`config.mk`:
```
export PLATFORM = ihp-sg13g2
export DESIGN_NAME = mem_arb
export DESIGN_NICKNAME = d
export VERILOG_FILES = /design/src/rtl/rvcpu_mem_pkg.sv /design/src/rtl/rr_arb2.sv /design/src/rtl/mem_arb.sv
export SDC_FILE = /design/constraint.sdc
export NUM_CORES = 1
export LEC_CHECK = 0
export BUFFER_PORTS_ARGS = -buffer_cell sg13g2_buf_4
export CAP_MARGIN = 20
export CORE_MARGIN = 25
export CORE_UTILIZATION = 45
export CTS_CLUSTER_DIAMETER = 150
export CTS_CLUSTER_SIZE = 5
export DETAILED_ROUTE_END_ITERATION = 16
export PLACE_DENSITY = 0.82
export RECOVER_POWER = 100
export SYNTH_ARGS = -nofsm -noshare
export SYNTH_HDL_FRONTEND = slang
export SYNTH_HIERARCHICAL = 1
export SYNTH_SLANG_ARGS = --single-unit
```
`constraint.sdc`:
```
create_clock -name clk -period 1 [get_ports clk]
set_input_delay 0.05 -clock clk [delete_from_list [all_inputs] [get_ports clk]]
set_output_delay 0.05 -clock clk [all_outputs]
set_load 0.03 [all_outputs]
```
`src/rtl/rvcpu_mem_pkg.sv`:
```
// rtl/rvcpu_mem_pkg.sv - shared memory-access encodings for core, LSU, RAM and arbiter
package rvcpu_mem_pkg;

  localparam logic [1:0] MEM_B = 2'd0;
  localparam logic [1:0] MEM_H = 2'd1;
  localparam logic [1:0] MEM_W = 2'd2;

  typedef enum logic [1:0] {
    IDLE  = 2'd0,
    ISSUE = 2'd1,
    WAIT  = 2'd2,
    RESP  = 2'd3
  } arb_state_t;

  typedef enum logic {
    INSTR = 1'b0,
    DATA  = 1'b1
  } owner_t;

endpackage

```
`src/rtl/rr_arb2.sv`:
```
// rtl/rr_arb2.sv - two-requester round-robin grant; the last owner loses the next tie
module rr_arb2
  import rvcpu_mem_pkg::*;
(
  input  logic   clk,
  input  logic   rst,
  input  logic   req_instr,
  input  logic   req_data,
  input  logic   advance,
  input  owner_t owner,
  output owner_t grant
);

  owner_t last_grant;

  // Resetting to INSTR lets the data port win the first contention.
  always_ff @(posedge clk) begin
    if (rst) begin
      last_grant <= INSTR;
    end else if (advance) begin
      last_grant <= owner;
    end
  end

  always_comb begin
    grant = INSTR;
    if (req_instr && req_data) begin
      grant = (last_grant == INSTR) ? DATA : INSTR;
    end else if (req_data) begin
      grant = DATA;
    end
  end

endmodule

```
`src/rtl/mem_arb.sv`:
```
// rtl/mem_arb.sv - sequences fetch and load/store requests onto the single-port RAM
module mem_arb
  import rvcpu_mem_pkg::*;
#(
  parameter int WAIT_MAX = 15
) (
  input  logic        clk,
  input  logic        rst,
  input  logic        i_req,
  input  logic [31:0] i_addr,
  output logic [31:0] i_rdata,
  output logic        i_ready,
  input  logic        d_read,
  input  logic        d_write,
  input  logic [31:0] d_addr,
  input  logic [1:0]  d_width,
  input  logic [31:0] d_wdata,
  output logic [31:0] d_rdata,
  output logic        d_ready,
  output logic        bus_err,
  output logic [31:0] mem_addr,
  output logic        mem_read_valid,
  output logic        mem_write_valid,
  output logic [31:0] mem_write_data,
  output logic [1:0]  mem_width,
  input  logic [31:0] mem_read_data,
  input  logic        mem_ready
);

  localparam int CW = (WAIT_MAX < 1) ? 1 : $clog2(WAIT_MAX + 1);

  arb_state_t    state, state_n;
  owner_t        owner, owner_n, grant;
  logic [CW-1:0] wait_cnt, wait_cnt_n;
  logic          any_req, timeout, advance;

  logic [31:0] i_rdata_n, d_rdata_n, mem_addr_n, mem_write_data_n;
  logic [1:0]  mem_width_n;
  logic        i_ready_n, d_ready_n, bus_err_n;
  logic        mem_read_valid_n, mem_write_valid_n;

  assign any_req = i_req | d_read | d_write;
  assign timeout = (wait_cnt == CW'(WAIT_MAX));
  assign advance = (state == RESP);

  rr_arb2 u_rr_arb2 (
    .clk       (clk),
    .rst       (rst),
    .req_instr (i_req),
    .req_data  (d_read | d_write),
    .advance   (advance),
    .owner     (owner),
    .grant     (grant)
  );

  always_ff @(posedge clk) begin
    if (rst) begin
      state <= IDLE;
    end else begin
      state <= state_n;
    end
  end

  always_comb begin
    state_n = state;
    case (state)
      IDLE:    if (any_req) state_n = ISSUE;
      ISSUE:   state_n = mem_write_valid ? RESP : WAIT;
      WAIT:    if (mem_ready || timeout) state_n = RESP;
      RESP:    state_n = IDLE;
      default: state_n = IDLE;
    endcase
  end

  // Next values of the registered outputs; strobes and pulses default low.
  always_comb begin
    owner_n           = owner;
    wait_cnt_n        = wait_cnt;
    i_rdata_n         = i_rdata;
    d_rdata_n         = d_rdata;
    mem_addr_n        = mem_addr;
    mem_width_n       = mem_width;
    mem_write_data_n  = mem_write_data;
    mem_read_valid_n  = 1'b0;
    mem_write_valid_n = 1'b0;
    i_ready_n         = 1'b0;
    d_ready_n         = 1'b0;
    bus_err_n         = 1'b0;
    case (state)
      IDLE: begin
        if (any_req) begin
          owner_n = grant;
          if (grant == DATA) begin
            // A simultaneous read and write is treated as a write.
            mem_addr_n        = d_addr;
            mem_width_n       = d_width;
            mem_write_data_n  = d_wdata;
            mem_write_valid_n = d_write;
            mem_read_valid_n  = ~d_write;
          end else begin
            mem_addr_n       = i_addr;
            mem_width_n      = MEM_W;
            mem_write_data_n = '0;
            mem_read_valid_n = 1'b1;
          end
        end
      end
      ISSUE: begin
        if (mem_write_valid) begin
          i_ready_n = (owner == INSTR);
          d_ready_n = (owner == DATA);
        end
      end
      WAIT: begin
        if (mem_ready || timeout) begin
          i_ready_n = (owner == INSTR);
          d_ready_n = (owner == DATA);
          bus_err_n = ~mem_ready;
          if (owner == DATA) begin
            d_rdata_n = mem_ready ? mem_read_data : '0;
          end else begin
            i_rdata_n = mem_ready ? mem_read_data : '0;
          end
        end else begin
          wait_cnt_n = wait_cnt + 1'b1;
        end
      end
      RESP: begin
        wait_cnt_n = '0;
      end
      default: begin
        wait_cnt_n = '0;
      end
    endcase
  end

  always_ff @(posedge clk) begin
    if (rst) begin
      owner           <= INSTR;
      wait_cnt        <= '0;
      i_rdata         <= '0;
      d_rdata         <= '0;
      i_ready         <= 1'b0;
      d_ready         <= 1'b0;
      bus_err         <= 1'b0;
      mem_addr        <= '0;
      mem_width       <= '0;
      mem_write_data  <= '0;
      mem_read_valid  <= 1'b0;
      mem_write_valid <= 1'b0;
    end else begin
      owner           <= owner_n;
      wait_cnt        <= wait_cnt_n;
      i_rdata         <= i_rdata_n;
      d_rdata         <= d_rdata_n;
      i_ready         <= i_ready_n;
      d_ready         <= d_ready_n;
      bus_err         <= bus_err_n;
      mem_addr        <= mem_addr_n;
      mem_width       <= mem_width_n;
      mem_write_data  <= mem_write_data_n;
      mem_read_valid  <= mem_read_valid_n;
      mem_write_valid <= mem_write_valid_n;
    end
  end

endmodule

```
**Yosys cells after proc, flatten, opt, wreduce, memory -nomap -nowiden**

Cells that the tools add are included.
W data, S select, Z words.

- Output and inout port bits: 135
- Input bits: 136
- Register bits: 143
- Word-level logic and storage cells: 65

- Reduce and logical (&&, ||, !) cells: 12
- Add/subtract/negate cells: 1
- Bitwise operators: 11
- Multiplexer cells: 20
- Equal/unequal tests: 7

Operators with widths:

| cell | count |
|---|---|
| $mux W32 | 3 |
| $mux W1 | 9 |
| $not A1 Y1 | 8 |
| $pmux W2 S4 | 1 |
| $pmux W4 S2 | 1 |
| $mux W2 | 3 |
| $ne A2 B2 Y1 const B | 3 |
| $reduce_and A2 Y1 | 3 |
| $reduce_and A3 Y1 | 2 |
| $reduce_or A3 Y1 | 2 |
| $add A4 B1 Y4 const B | 1 |
| $eq A2 B2 Y1 const B | 2 |
| $eq A4 B4 Y1 const B | 1 |
| $mux W4 | 1 |
| $pmux W1 S2 | 2 |
| $reduce_or A4 Y1 | 1 |
| $or A1 B1 Y1 | 3 |
| $eq A2 B1 Y1 const B | 1 |
| $logic_not A2 Y1 | 1 |
| $reduce_bool A2 Y1 | 1 |
| $logic_and A1 B1 Y1 | 1 |
| $logic_or A1 B1 Y1 | 1 |

**Longest topological paths before layout**

Gate-level depths: netlist of run 1.

- Depth in word-level cells: 5
- Mapped depth: 8
- Depth with buffers taken out: 6

**Hierarchy**

Netlist of run 1, hierarchy kept.

Modules (own cells, without submodules):

| module | area an instance (um^2) | sequential area each (um^2) | times used | cells each |
|---|---|---|---|---|
| mem_arb | 13138.1 | 6956.4 | 1 | 688 |
| rr_arb2 | 101.6 | 49.0 | 1 | 7 |

**Worst setup path before layout of run 1**

No wires, ideal clock.

- Path kind: reg-to-reg
- Start point: reg state[0]
- End point: reg d_rdata[15]
- Arrival time: 846 ps
- Setup slack: 26 ps
- Cell stages (with the launch flop): 9
- Data required time: 872 ps
- Clock period less this slack: 974 ps
- Path buffers: 4
- Setup time: 128 ps
- Cells stage by stage: dfrbpq_1 -> buf_16 -> nand3b_1 -> buf_4 -> or2_1 -> buf_8 -> buf_8 -> nand3_1 -> a21oi_2

- Cells in the longest elaborated chain, start to end: 2

RTL lines:

| element | RTL line | RTL |
|---|---|---|
| from (decl) | mem_arb.sv:32 | `arb_state_t state, state_n;` |
| from (signal assigned) | mem_arb.sv:60 | `state <= state_n;` |
| $eq A2 B2 Y1 | mem_arb.sv:89 | `case (state)` |
| $reduce_and A3 Y1 (no line) | n/a |  |
| to (signal assigned) | mem_arb.sv:155 | `d_rdata <= d_rdata_n;` |
| to (decl) | mem_arb.sv:18 | `output logic [31:0] d_rdata,` |

No other way between the ends.
A chain may end at the register's enable or synchronous reset.

**Final worst setup path of run 1**

- Start point: reg state[1]
- End point: reg mem_width[0]

- Cells in the longest elaborated chain, start to end: 2

RTL lines:

| element | RTL line | RTL |
|---|---|---|
| $logic_not A2 Y1 | mem_arb.sv:89 |  |
| $reduce_and A2 Y1 (no line) | n/a |  |
| to (signal assigned) | mem_arb.sv:160 | `mem_width <= mem_width_n;` |
| to (decl) | mem_arb.sv:25 | `output logic [1:0] mem_width,` |

No other way between the ends.

==> results.json, run 1 <==
{
  "cpPeakStageDelay_ns": 0.19,
  "ys_top_cells_by_count": "dfrbpq_1, nand3_1, nor2_1",
  "gp_congestion": 0.625,
  "cts_buffer_depth": 3,
  "ys_types": 31,
  "power_density_nw_per_um2": 861,
  "tritoncts": "done",
  "final_cell_area_um2": 22600,
  "grt_pass1_wl_um": 64300,
  "dpl_cell_area_um2": 18500,
  "final_util_pct": 79.4,
  "pre_cts_ws_ns": -0.0592,
  "cp_max_fo": 6,
  "ys_top_cells_by_area": "dfrbpq_1, a21oi_2, nand3_1, buf_8, nand2_2",
  "nWellTaps": 0,
  "r2r_start": "state[1]$_SDFFE_PP0P_",
  "synth_top_area_share_pct": 52.9,
  "timing.final.ws_setup_ns": -0.116,
  "grt.overflow.total": 0,
  "clock.fmax_mhz": 896,
  "grt_usage_pct": 11.9,
  "syn_area_per_cell_um2": 19.0,
  "setup_viol": 83,
  "slew_viol_final": 0,
  "dp_cells": 1158,
  "drt_iter0_markers": 628,
  "synth_most_common_cell": "dfrbpq_1",
  "crit_start": "state[1]$_SDFFE_PP0P_",
  "synth-seq-cells": 143,
  "cp_common_cell": "buf_8",
  "stdcell_count": 1357,
  "drc": 0,
  "status": "complete, but fails checks",
  "min_period_ns": 1.12,
  "area_growth_pct": 70.3,
  "final-hold-violation-count": 0,
  "postRouteAntennaNets": 0,
  "syn_area_um2": 13200,
  "crit_chain": "buf_2 > nor2_2 > nor2b_2 > buf_8 > buf_16 > buf_8 > nand3_1 > a21oi_1",
  "rsz0062_at_grt": "yes",
  "drv_fanout": 1,
  "violations": "fanout limit, setup timing",
  "worst_clock_skew_ns": 0.00962,
  "grt_max_degree": 17,
  "fp.dieH_um": 222,
  "path_clk_slew_ns": 0.03,
  "ys_seq_area_share_pct": 52.9,
  "routedWlPerCell_um": 37.7,
  "dp_hpwl_um": 28700,
  "coreArea_um2": 28400,
  "worstSetupPathType": "flop to flop",
  "crit_slowest_cell": "dfrbpq_2",
  "die-area_um2": 49100,
  "layout-drive-gt1-share_pct": 37.9,
  "finalCritPeriodShare_pct": 112,
  "r2r_setup_slack_ns": -0.12,
  "dr.pass1.iters": 5,
  "critPathCapture": "mem_width[0]$_SDFFE_PP0P_",
  "r2r_cells": 8,
  "vdd_drop_max_mv": 14.5,
  "initial_core_util_pct": 46.6,
  "antenna_found_initial": 0,
  "ios": 271,
  "worst_setup_path_end_kind": "flop",
  "htree_num_levels": 5,
  "hold_class": "input port to flop",
  "r2r_end": "mem_width[0]$_SDFFE_PP0P_",
  "grt_pass1_vias": 7864,
  "fin_tns_setup_ns": -2.98,
  "drt-total-wl_um": 51200,
  "required_ns": 1.23,
  "fp-row-count": 44,
  "cts-root-buf": "buf_8",
  "crit_path_start_kind": "flop",
  "placement.io_buffers": 270,
  "power_leakage_nw": 648,
  "yosysWarnings": 4,
  "yosys.area.top_type": "dfrbpq_1",
  "arrival_ns": 1.35,
  "yosys_most_used_dff": "dfrbpq_1",
  "die_x_um": 222,
  "layout.nets": 1480,
  "insertion_delay_ns": 0.38,
  "max-cap-violations": 0,
  "worst_slew_margin_rel_pct": 91.1,
  "diodes": 0,
  "clkSinkCount": 143,
  "tightestPinTransition_ns": 0.224,
  "routed_via_density": 5.99,
  "syn_inst": 695,
  "cts_buffers": 49,
  "num_vias": 8135
}
-- metrics by stage --
| stage | power (mW) | hold WS, ns |
|---|---|---|
| 6_report | 19.4 | 0.00727 |
| 5_1_grt | 19.8 | -0.00782 |
| 4_1_cts | 18.6 | 0.000527 |
| 3_5_place_dp | 11.2 | 0.228 |
| 3_3_place_gp | 11.2 | 0.226 |
| 2_1_floorplan | 10.0 | 0.0999 |
-- sequential cells by signal (all words and copies together), names as in the netlist --
| signal | flops |
|---|---|
| mem_read_valid | 1 |
| bus_err | 1 |
| mem_width | 2 |
| i_ready | 1 |
| u_rr_arb2/last_grant | 1 |
| mem_addr | 32 |
| owner | 1 |
| d_rdata | 32 |
| state | 2 |
| wait_cnt | 4 |
| i_rdata | 32 |
| d_ready | 1 |
| mem_write_data | 32 |
| mem_write_valid | 1 |
-- power breakdown --
part	internal, mW	total (mW)	switching [mW]
clock	4.79	7.07	2.28
combinational	1.85	3.83	1.98
sequential	8.30	8.51	0.206
-- how the worst min path moves through the flow --
stage                      start                           endpoint  slack (ns)  cells past startpoint
2_1_floorplan                rst  u_rr_arb2/last_grant$_SDFFE_PP0P_         0.1                      1
6_report              i_addr[26]          mem_addr[26]$_SDFFE_PP0P_       0.007                      4
4_1_cts                d_addr[5]           mem_addr[5]$_SDFFE_PP0P_      0.0005                      4
3_3_place_gp   mem_read_data[17]           d_rdata[17]$_SDFFE_PP0P_        0.23                      3
3_5_place_dp   mem_read_data[10]           d_rdata[10]$_SDFFE_PP0P_        0.23                      3
5_1_grt               i_addr[26]          mem_addr[26]$_SDFFE_PP0P_      -0.008                      4
-- critical path: cells and delay by family (launching register included) --
kind / cells / cell delay [ns]
buffers and inverters: 4 / 0.35
AOI/OAI and AO/OA: 1 / 0.13
and+or+nand+nor: 3 / 0.31
DFF: 1 / 0.19
-- logic make-up (layout without fill, tap and decap cells) --
| family | count (synthesis) | after routing | synth area share [%] |
|---|---|---|---|
| mux | 32 | 32 | 4.39 |
| flops | 143 | 143 | 52.9 |
| buf+inv | 74 | 595 | 9.32 |
| simple gates | 334 | 334 | 23.2 |
| other cells | 2 | 143 | 0.110 |
| compound gates | 110 | 110 | 10.0 |
-- layout by cell type (no fill, tap or decap), types with 5 or more instances in the layout --
cell type | synthesis | layout
inv_1 | 7 | 22
tiehi | 2 | 143
a21oi_1 | 44 | 30
nand3_1 | 97 | 97
buf_1 | 9 | 179
nor3_1 | 27 | 7
dlygate4sd3_1 | 0 | 112
buf_8 | 28 | 62
buf_16 | 4 | 43
buf_2 | 15 | 23
nand2_1 | 40 | 31
mux2_1 | 32 | 31
nor3_2 | 13 | 33
o21ai_1 | 5 | 5
nor2_1 | 70 | 25
a21oi_2 | 61 | 75
nand2_2 | 60 | 69
buf_4 | 8 | 153
nand2b_1 | 5 | 5
nor2_2 | 3 | 48
dfrbpq_1 | 143 | 139
-- timing repair --
action,CTS,global route
hold buffers,112,0
endpoints found under the setup margin,120,133
setup buffers,9,14
endpoints found under the hold margin,130,0
resized for setup,45,132
pin swaps,55,112
-- layer usage --
metal	wire length [um]	track usage, %	up-vias
Metal1	-	-	3651
Metal2	24900	29.5	3958
Metal3	21700	18.5	508
Metal4	4360	0.858	18
Metal5	235	0	-
-- area by class of cell --
class | instances | area [um2]
Clock buffer | 49 | 1500
Clock inverter | 15 | 81.6
Fill cell | 919 | 5870
Inverter | 8 | 45.4
Multi-Input combinational cell | 476 | 5410
Sequential cell | 143 | 7010
Tie cell | 143 | 1040
Timing Repair Buffer | 523 | 7470
No activity file was read; power rests on OpenSTA's default activity.
==> run 2, diff against run 1 <==
--- a/config.mk
+++ b/config.mk
@@ -8,11 +8,12 @@
 export BUFFER_PORTS_ARGS = -buffer_cell sg13g2_buf_4
 export CAP_MARGIN = 20
 export CORE_MARGIN = 25
-export CORE_UTILIZATION = 45
+export CORE_UTILIZATION = 35
+export CTS_BUF_LIST = sg13g2_buf_16
 export CTS_CLUSTER_DIAMETER = 150
 export CTS_CLUSTER_SIZE = 5
 export DETAILED_ROUTE_END_ITERATION = 16
-export PLACE_DENSITY = 0.82
+export PLACE_DENSITY = 0.68
 export RECOVER_POWER = 100
 export SYNTH_ARGS = -nofsm -noshare
 export SYNTH_HDL_FRONTEND = slang
==> run 2 against run 1 <==
  * The flow still finishes with violations (fanout limit, setup timing)
  * Clock skew grew 0.0012 ns
  * Worst setup slack gained 0.082 ns
  * Power grew 7.3%
  * Register-to-register slack gained 0.08 ns
  * Flip-flop and latch count is the same
  * Sequential power shrank 0.6%
  * Die area grew 22%
  * Non-clock buffer count shrank 52
  * Clock power grew 36%
==> results.json, run 2 (same netlist as run 1, synthesis figures left out) <==
{
  "tritoncts": "done",
  "use_metal4_pct": 0.161,
  "max-cap-violations": 0,
  "layout_common_cells": "buf_1, buf_4, tiehi",
  "status": "complete, but fails checks",
  "min_period_ns": 1.03,
  "drc": 0,
  "antenna_found_initial": 0,
  "dpl_cell_area_um2": 18400,
  "ios": 271,
  "fp.dieH_um": 244,
  "die-area_um2": 59800,
  "clkSinkCount": 143,
  "routed_via_density": 5.09,
  "worstSetupPathType": "flop to flop",
  "fp-row-count": 51,
  "coreArea_um2": 37400,
  "cts-root-buf": "buf_16",
  "dp_cells": 1151,
  "grt_pass1_wl_um": 53700,
  "required_ns": 1.16,
  "dr.pass1.iters": 4,
  "grt_usage_pct": 7.97,
  "gp_congestion": 0.596,
  "worst_slew_margin_rel_pct": 90.9,
  "hold_class": "input port to flop",
  "cts_buffers": 49,
  "diodes": 0,
  "grt_busiest_layer": "Metal2",
  "finalCritPeriodShare_pct": 103,
  "dp_hpwl_um": 29500,
  "violations": "fanout limit, setup timing",
  "drt_iter0_markers": 340,
  "die_x_um": 244,
  "grt_util_metal3_pct": 14.1,
  "stdcell_count": 1305,
  "path_buf_inv": 4,
  "nWellTaps": 0,
  "wl_metal4_um": 458,
  "setup_viol": 13,
  "final_cell_area_um2": 21500,
  "routedWlPerCell_um": 28.6,
  "fin_tns_setup_ns": -0.152,
  "wl_metal2_um": 18400,
  "num_vias": 6643,
  "initial_core_util_pct": 35.4,
  "drt-total-wl_um": 37300,
  "crit_slowest_cell": "dfrbpq_2",
  "drv_fanout": 1,
  "worst_setup_path_end_kind": "flop",
  "path_clk_slew_ns": 0.02,
  "grt_pass1_vias": 7148,
  "final-hold-violation-count": 0,
  "wl_metal3_um": 18400,
  "placement.io_buffers": 270,
  "clock.fmax_mhz": 967,
  "insertion_delay_ns": 0.29,
  "critical_path.top_delay_family": "buffers and inverters",
  "worst_clock_skew_ns": 0.0108,
  "power_leakage_nw": 1190,
  "crit_path_start_kind": "flop",
  "tightestPinTransition_ns": 0.227,
  "postRouteAntennaNets": 0,
  "slew_viol_final": 0,
  "grt.overflow.total": 0,
  "layout.nets": 1428,
  "htree_num_levels": 5,
  "power_density_nw_per_um2": 967,
  "p_total_mw": 20.8,
  "arrival_ns": 1.19,
  "grt_max_degree": 17,
  "grt_util_metal2_pct": 18.0,
  "cp_max_fo": 8,
  "vdd_drop_max_mv": 33.1,
  "crit_chain": "buf_8 > nor2_2 > nor2b_2 > buf_8 > buf_16 > buf_16 > nand3_1 > a21oi_1",
  "timing.final.ws_setup_ns": -0.0342,
  "area_growth_pct": 62.8,
  "final_common_cell": "buf_1",
  "cpPeakStageDelay_ns": 0.19,
  "layout-drive-gt1-share_pct": 33.0,
  "cts_buffer_depth": 3,
  "rsz0062_at_grt": "yes"
}
[run 2: stage by stage]
stage / util [%] / setup WS [ns] / hold slack (ns)
after global routing: 57.6 / -0.0960 / 0.0233
after detailed placement: 49.1 / -0.171 / 0.226
after global placement: 49.1 / -0.0967 / 0.221
after floorplan: - / 0.0261 / 0.0999
final: 57.6 / -0.0342 / 0.0410
after CTS: 58.9 / -0.0124 / 0.00939
[run 2: what timing repair did]
action,in CTS,in global routing
gates resized for setup,32,44
endpoints found under the setup margin,83,124
hold buffers,68,0
hold endpoints to repair,102,0
setup buffers,10,14
pin swaps,20,64
[run 2: worst reg2reg max path: cells and delay by family, from the launching register on]
kind            cells  stage delay (ns)
simple gates        3             0.29
flops               1             0.19
compound gates      1             0.09
buf+inv             4             0.35
[run 2: final cells by class]
cell class / count / area, um2
Multi-Input combinational cell: 476 / 5110
Fill cell: 1945 / 15800
Clock inverter: 15 / 81.6
Clock buffer: 49 / 2220
Timing Repair Buffer: 471 / 6040
Inverter: 8 / 45.4
Sequential cell: 143 / 7010
Tie cell: 143 / 1040
[run 2: power breakdown]
group          internal, mW  switching (mW)
combinational          1.28            1.49
sequential             8.32           0.142
clock                  7.13            2.47
[run 2: worst paths after layout]
| check | startpoint | depth (start not counted) | slack [ns] | endpoint |
|---|---|---|---|---|
| max | state[0]$_SDFFE_PP0P_ | 8 | -0.03 | mem_write_data[31]$_SDFFE_PP0P_ |
| min | mem_ready | 3 | 0.04 | wait_cnt[1]$_SDFFE_PP0P_ |
| max reg2reg | state[0]$_SDFFE_PP0P_ | 8 | -0.03 | mem_write_data[31]$_SDFFE_PP0P_ |
| min reg2reg | mem_write_data[13]$_SDFFE_PP0P_ | 2 | 0.29 | mem_write_data[13]$_SDFFE_PP0P_ |
[run 2: layer usage]
layer / up-vias / share of wire, %
Metal1: 3538 / -
Metal2: 3026 / 49
Metal3: 79 / 49
Metal4: 0 / 1.2
Metal5: - / 0
==> run 3, diff against run 2 <==
--- a/config.mk
+++ b/config.mk
@@ -15,6 +15,7 @@
 export DETAILED_ROUTE_END_ITERATION = 16
 export PLACE_DENSITY = 0.68
 export RECOVER_POWER = 100
+export SKIP_LAST_GASP = 1
 export SYNTH_ARGS = -nofsm -noshare
 export SYNTH_HDL_FRONTEND = slang
 export SYNTH_HIERARCHICAL = 1
==> run 3 against run 2 <==
  * Critical endpoint unchanged
  * Sequential power about the same
  * Clock skew rose by 0.00075 ns
  * The run still ends with fanout limit, setup timing unresolved
  * Power shrank 0.31%
  * Non-clock buffer count grew 6
  * Clock-buffer cell count unchanged
  * Register-to-register slack about the same
  * Worst hold slack improved by 0.0075 ns
==> results.json, run 3 (same netlist as run 1, synthesis figures left out) <==
{
  "fp.dieH_um": 244,
  "crit_chain": "buf_2 > nor2_2 > nor2b_2 > buf_8 > buf_8 > buf_8 > nand3_1 > a21oi_1",
  "final_common_cell": "buf_1",
  "setup_viol": 7,
  "final_cell_area_um2": 21600,
  "violations": "fanout limit, setup timing",
  "cp_common_cell": "buf_8",
  "placement.io_buffers": 270,
  "min_period_ns": 1.03,
  "timing.final.ws_setup_ns": -0.0330,
  "grt_pass1_vias": 7144,
  "arrival_ns": 1.19,
  "power_leakage_nw": 1190,
  "stdcell_count": 1311,
  "worst_setup_path_end_kind": "flop",
  "die-area_um2": 59800,
  "ios": 271,
  "layout_common_cells": "buf_1, buf_4, tiehi",
  "cts-root-buf": "buf_16",
  "tightestPinTransition_ns": 0.216,
  "gp_congestion": 0.596,
  "clock.fmax_mhz": 968,
  "max-cap-violations": 0,
  "hold_class": "input port to flop",
  "worstSetupPathType": "flop to flop",
  "cp_max_fo": 8,
  "cts_buffer_depth": 3,
  "coreArea_um2": 37400,
  "rsz0062_at_grt": "yes",
  "critical_path.top_delay_family": "buffers and inverters",
  "dpl_cell_area_um2": 18400,
  "power_density_nw_per_um2": 963,
  "cpPeakStageDelay_ns": 0.18,
  "worst_slew_margin_rel_pct": 91.4,
  "dp_cells": 1151,
  "wl_metal3_um": 18500,
  "routed_via_density": 5.07,
  "drv_fanout": 1,
  "postRouteAntennaNets": 0,
  "layout-drive-gt1-share_pct": 32.1,
  "fin_tns_setup_ns": -0.0836,
  "area_growth_pct": 62.8,
  "routedWlPerCell_um": 28.4,
  "finalCritPeriodShare_pct": 103,
  "wl_metal2_um": 18300,
  "grt_pass1_wl_um": 53700,
  "required_ns": 1.16,
  "wl_metal4_um": 449,
  "dr.pass1.iters": 4,
  "insertion_delay_ns": 0.29,
  "diodes": 0,
  "drc": 0,
  "num_vias": 6651,
  "grt.overflow.total": 0,
  "path_clk_slew_ns": 0.02,
  "slew_viol_final": 0,
  "antenna_found_initial": 0,
  "drt_iter0_markers": 320,
  "grt_max_degree": 17,
  "initial_core_util_pct": 35.4,
  "cts_buffers": 49,
  "path_buf_inv": 4,
  "nWellTaps": 0,
  "crit_slowest_cell": "dfrbpq_2",
  "die_x_um": 244,
  "holdWs_ns": 0.0484,
  "status": "complete, but fails checks",
  "vdd_drop_max_mv": 15.5,
  "crit_path_start_kind": "flop",
  "final-hold-violation-count": 0,
  "fp-row-count": 51,
  "nFillCells": 1948,
  "clkSinkCount": 143,
  "htree_num_levels": 5,
  "grt_usage_pct": 7.96,
  "tritoncts": "done",
  "dp_hpwl_um": 29500,
  "worst_clock_skew_ns": 0.0115,
  "drt-total-wl_um": 37200,
  "pre_cts_ws_ns": -0.171,
  "layout.nets": 1434
}
## run 3: what timing repair did
item,4_1_cts,5_1_grt
hold buffers,68,0
gates resized for setup,30,42
pin swaps,19,98
setup buffers,10,19
setup endpoints to repair,83,124
endpoints found under the hold margin,102,0
## run 3: cell type report
class	count	area, um2	area share [%]
inverter	8	45.4	0.210
clock buffer	49	2220	10.3
multi-input combinational	476	5070	23.5
sequential	143	7010	32.5
clock inverter	15	81.6	0.379
tie	143	1040	4.81
timing repair buffer	477	6090	28.2
## run 3: final timing paths
kind	from	end	slack, ns	cells past startpoint
setup / recovery	state[0]$_SDFFE_PP0P_	mem_write_data[31]$_SDFFE_PP0P_	-0.03	8
hold / removal	i_addr[25]	mem_addr[25]$_SDFFE_PP0P_	0.05	4
setup reg to reg	state[0]$_SDFFE_PP0P_	mem_write_data[31]$_SDFFE_PP0P_	-0.03	8
hold reg to reg	mem_write_data[13]$_SDFFE_PP0P_	mem_write_data[13]$_SDFFE_PP0P_	0.29	2
## run 3: metal layers
metal	up-vias	track usage (%)	share of wire, %
Metal1	3550	-	-
Metal2	3014	18.0	49
Metal3	85	14.1	50
Metal4	2	0.161	1.2
Metal5	-	0	0.046
## run 3: through the flow
step	util [%]	power (mW)
after floorplan	-	10.0
after global placement	49.1	11.1
after detailed placement	49.1	11.1
after CTS	58.9	21.0
after global routing	57.7	21.4
final	57.7	20.8
## run 3: tightest hold or removal path: stages
cell    delay [ns]
buf_4         0.06
mux2_1        0.11
nor2_1        0.05
nor3_1        0.04
## run 3: report_power, final
group	total (mW)	internal [mW]	switching (mW)
clock	9.60	7.13	2.47
combinational	2.71	1.23	1.48
sequential	8.46	8.32	0.139
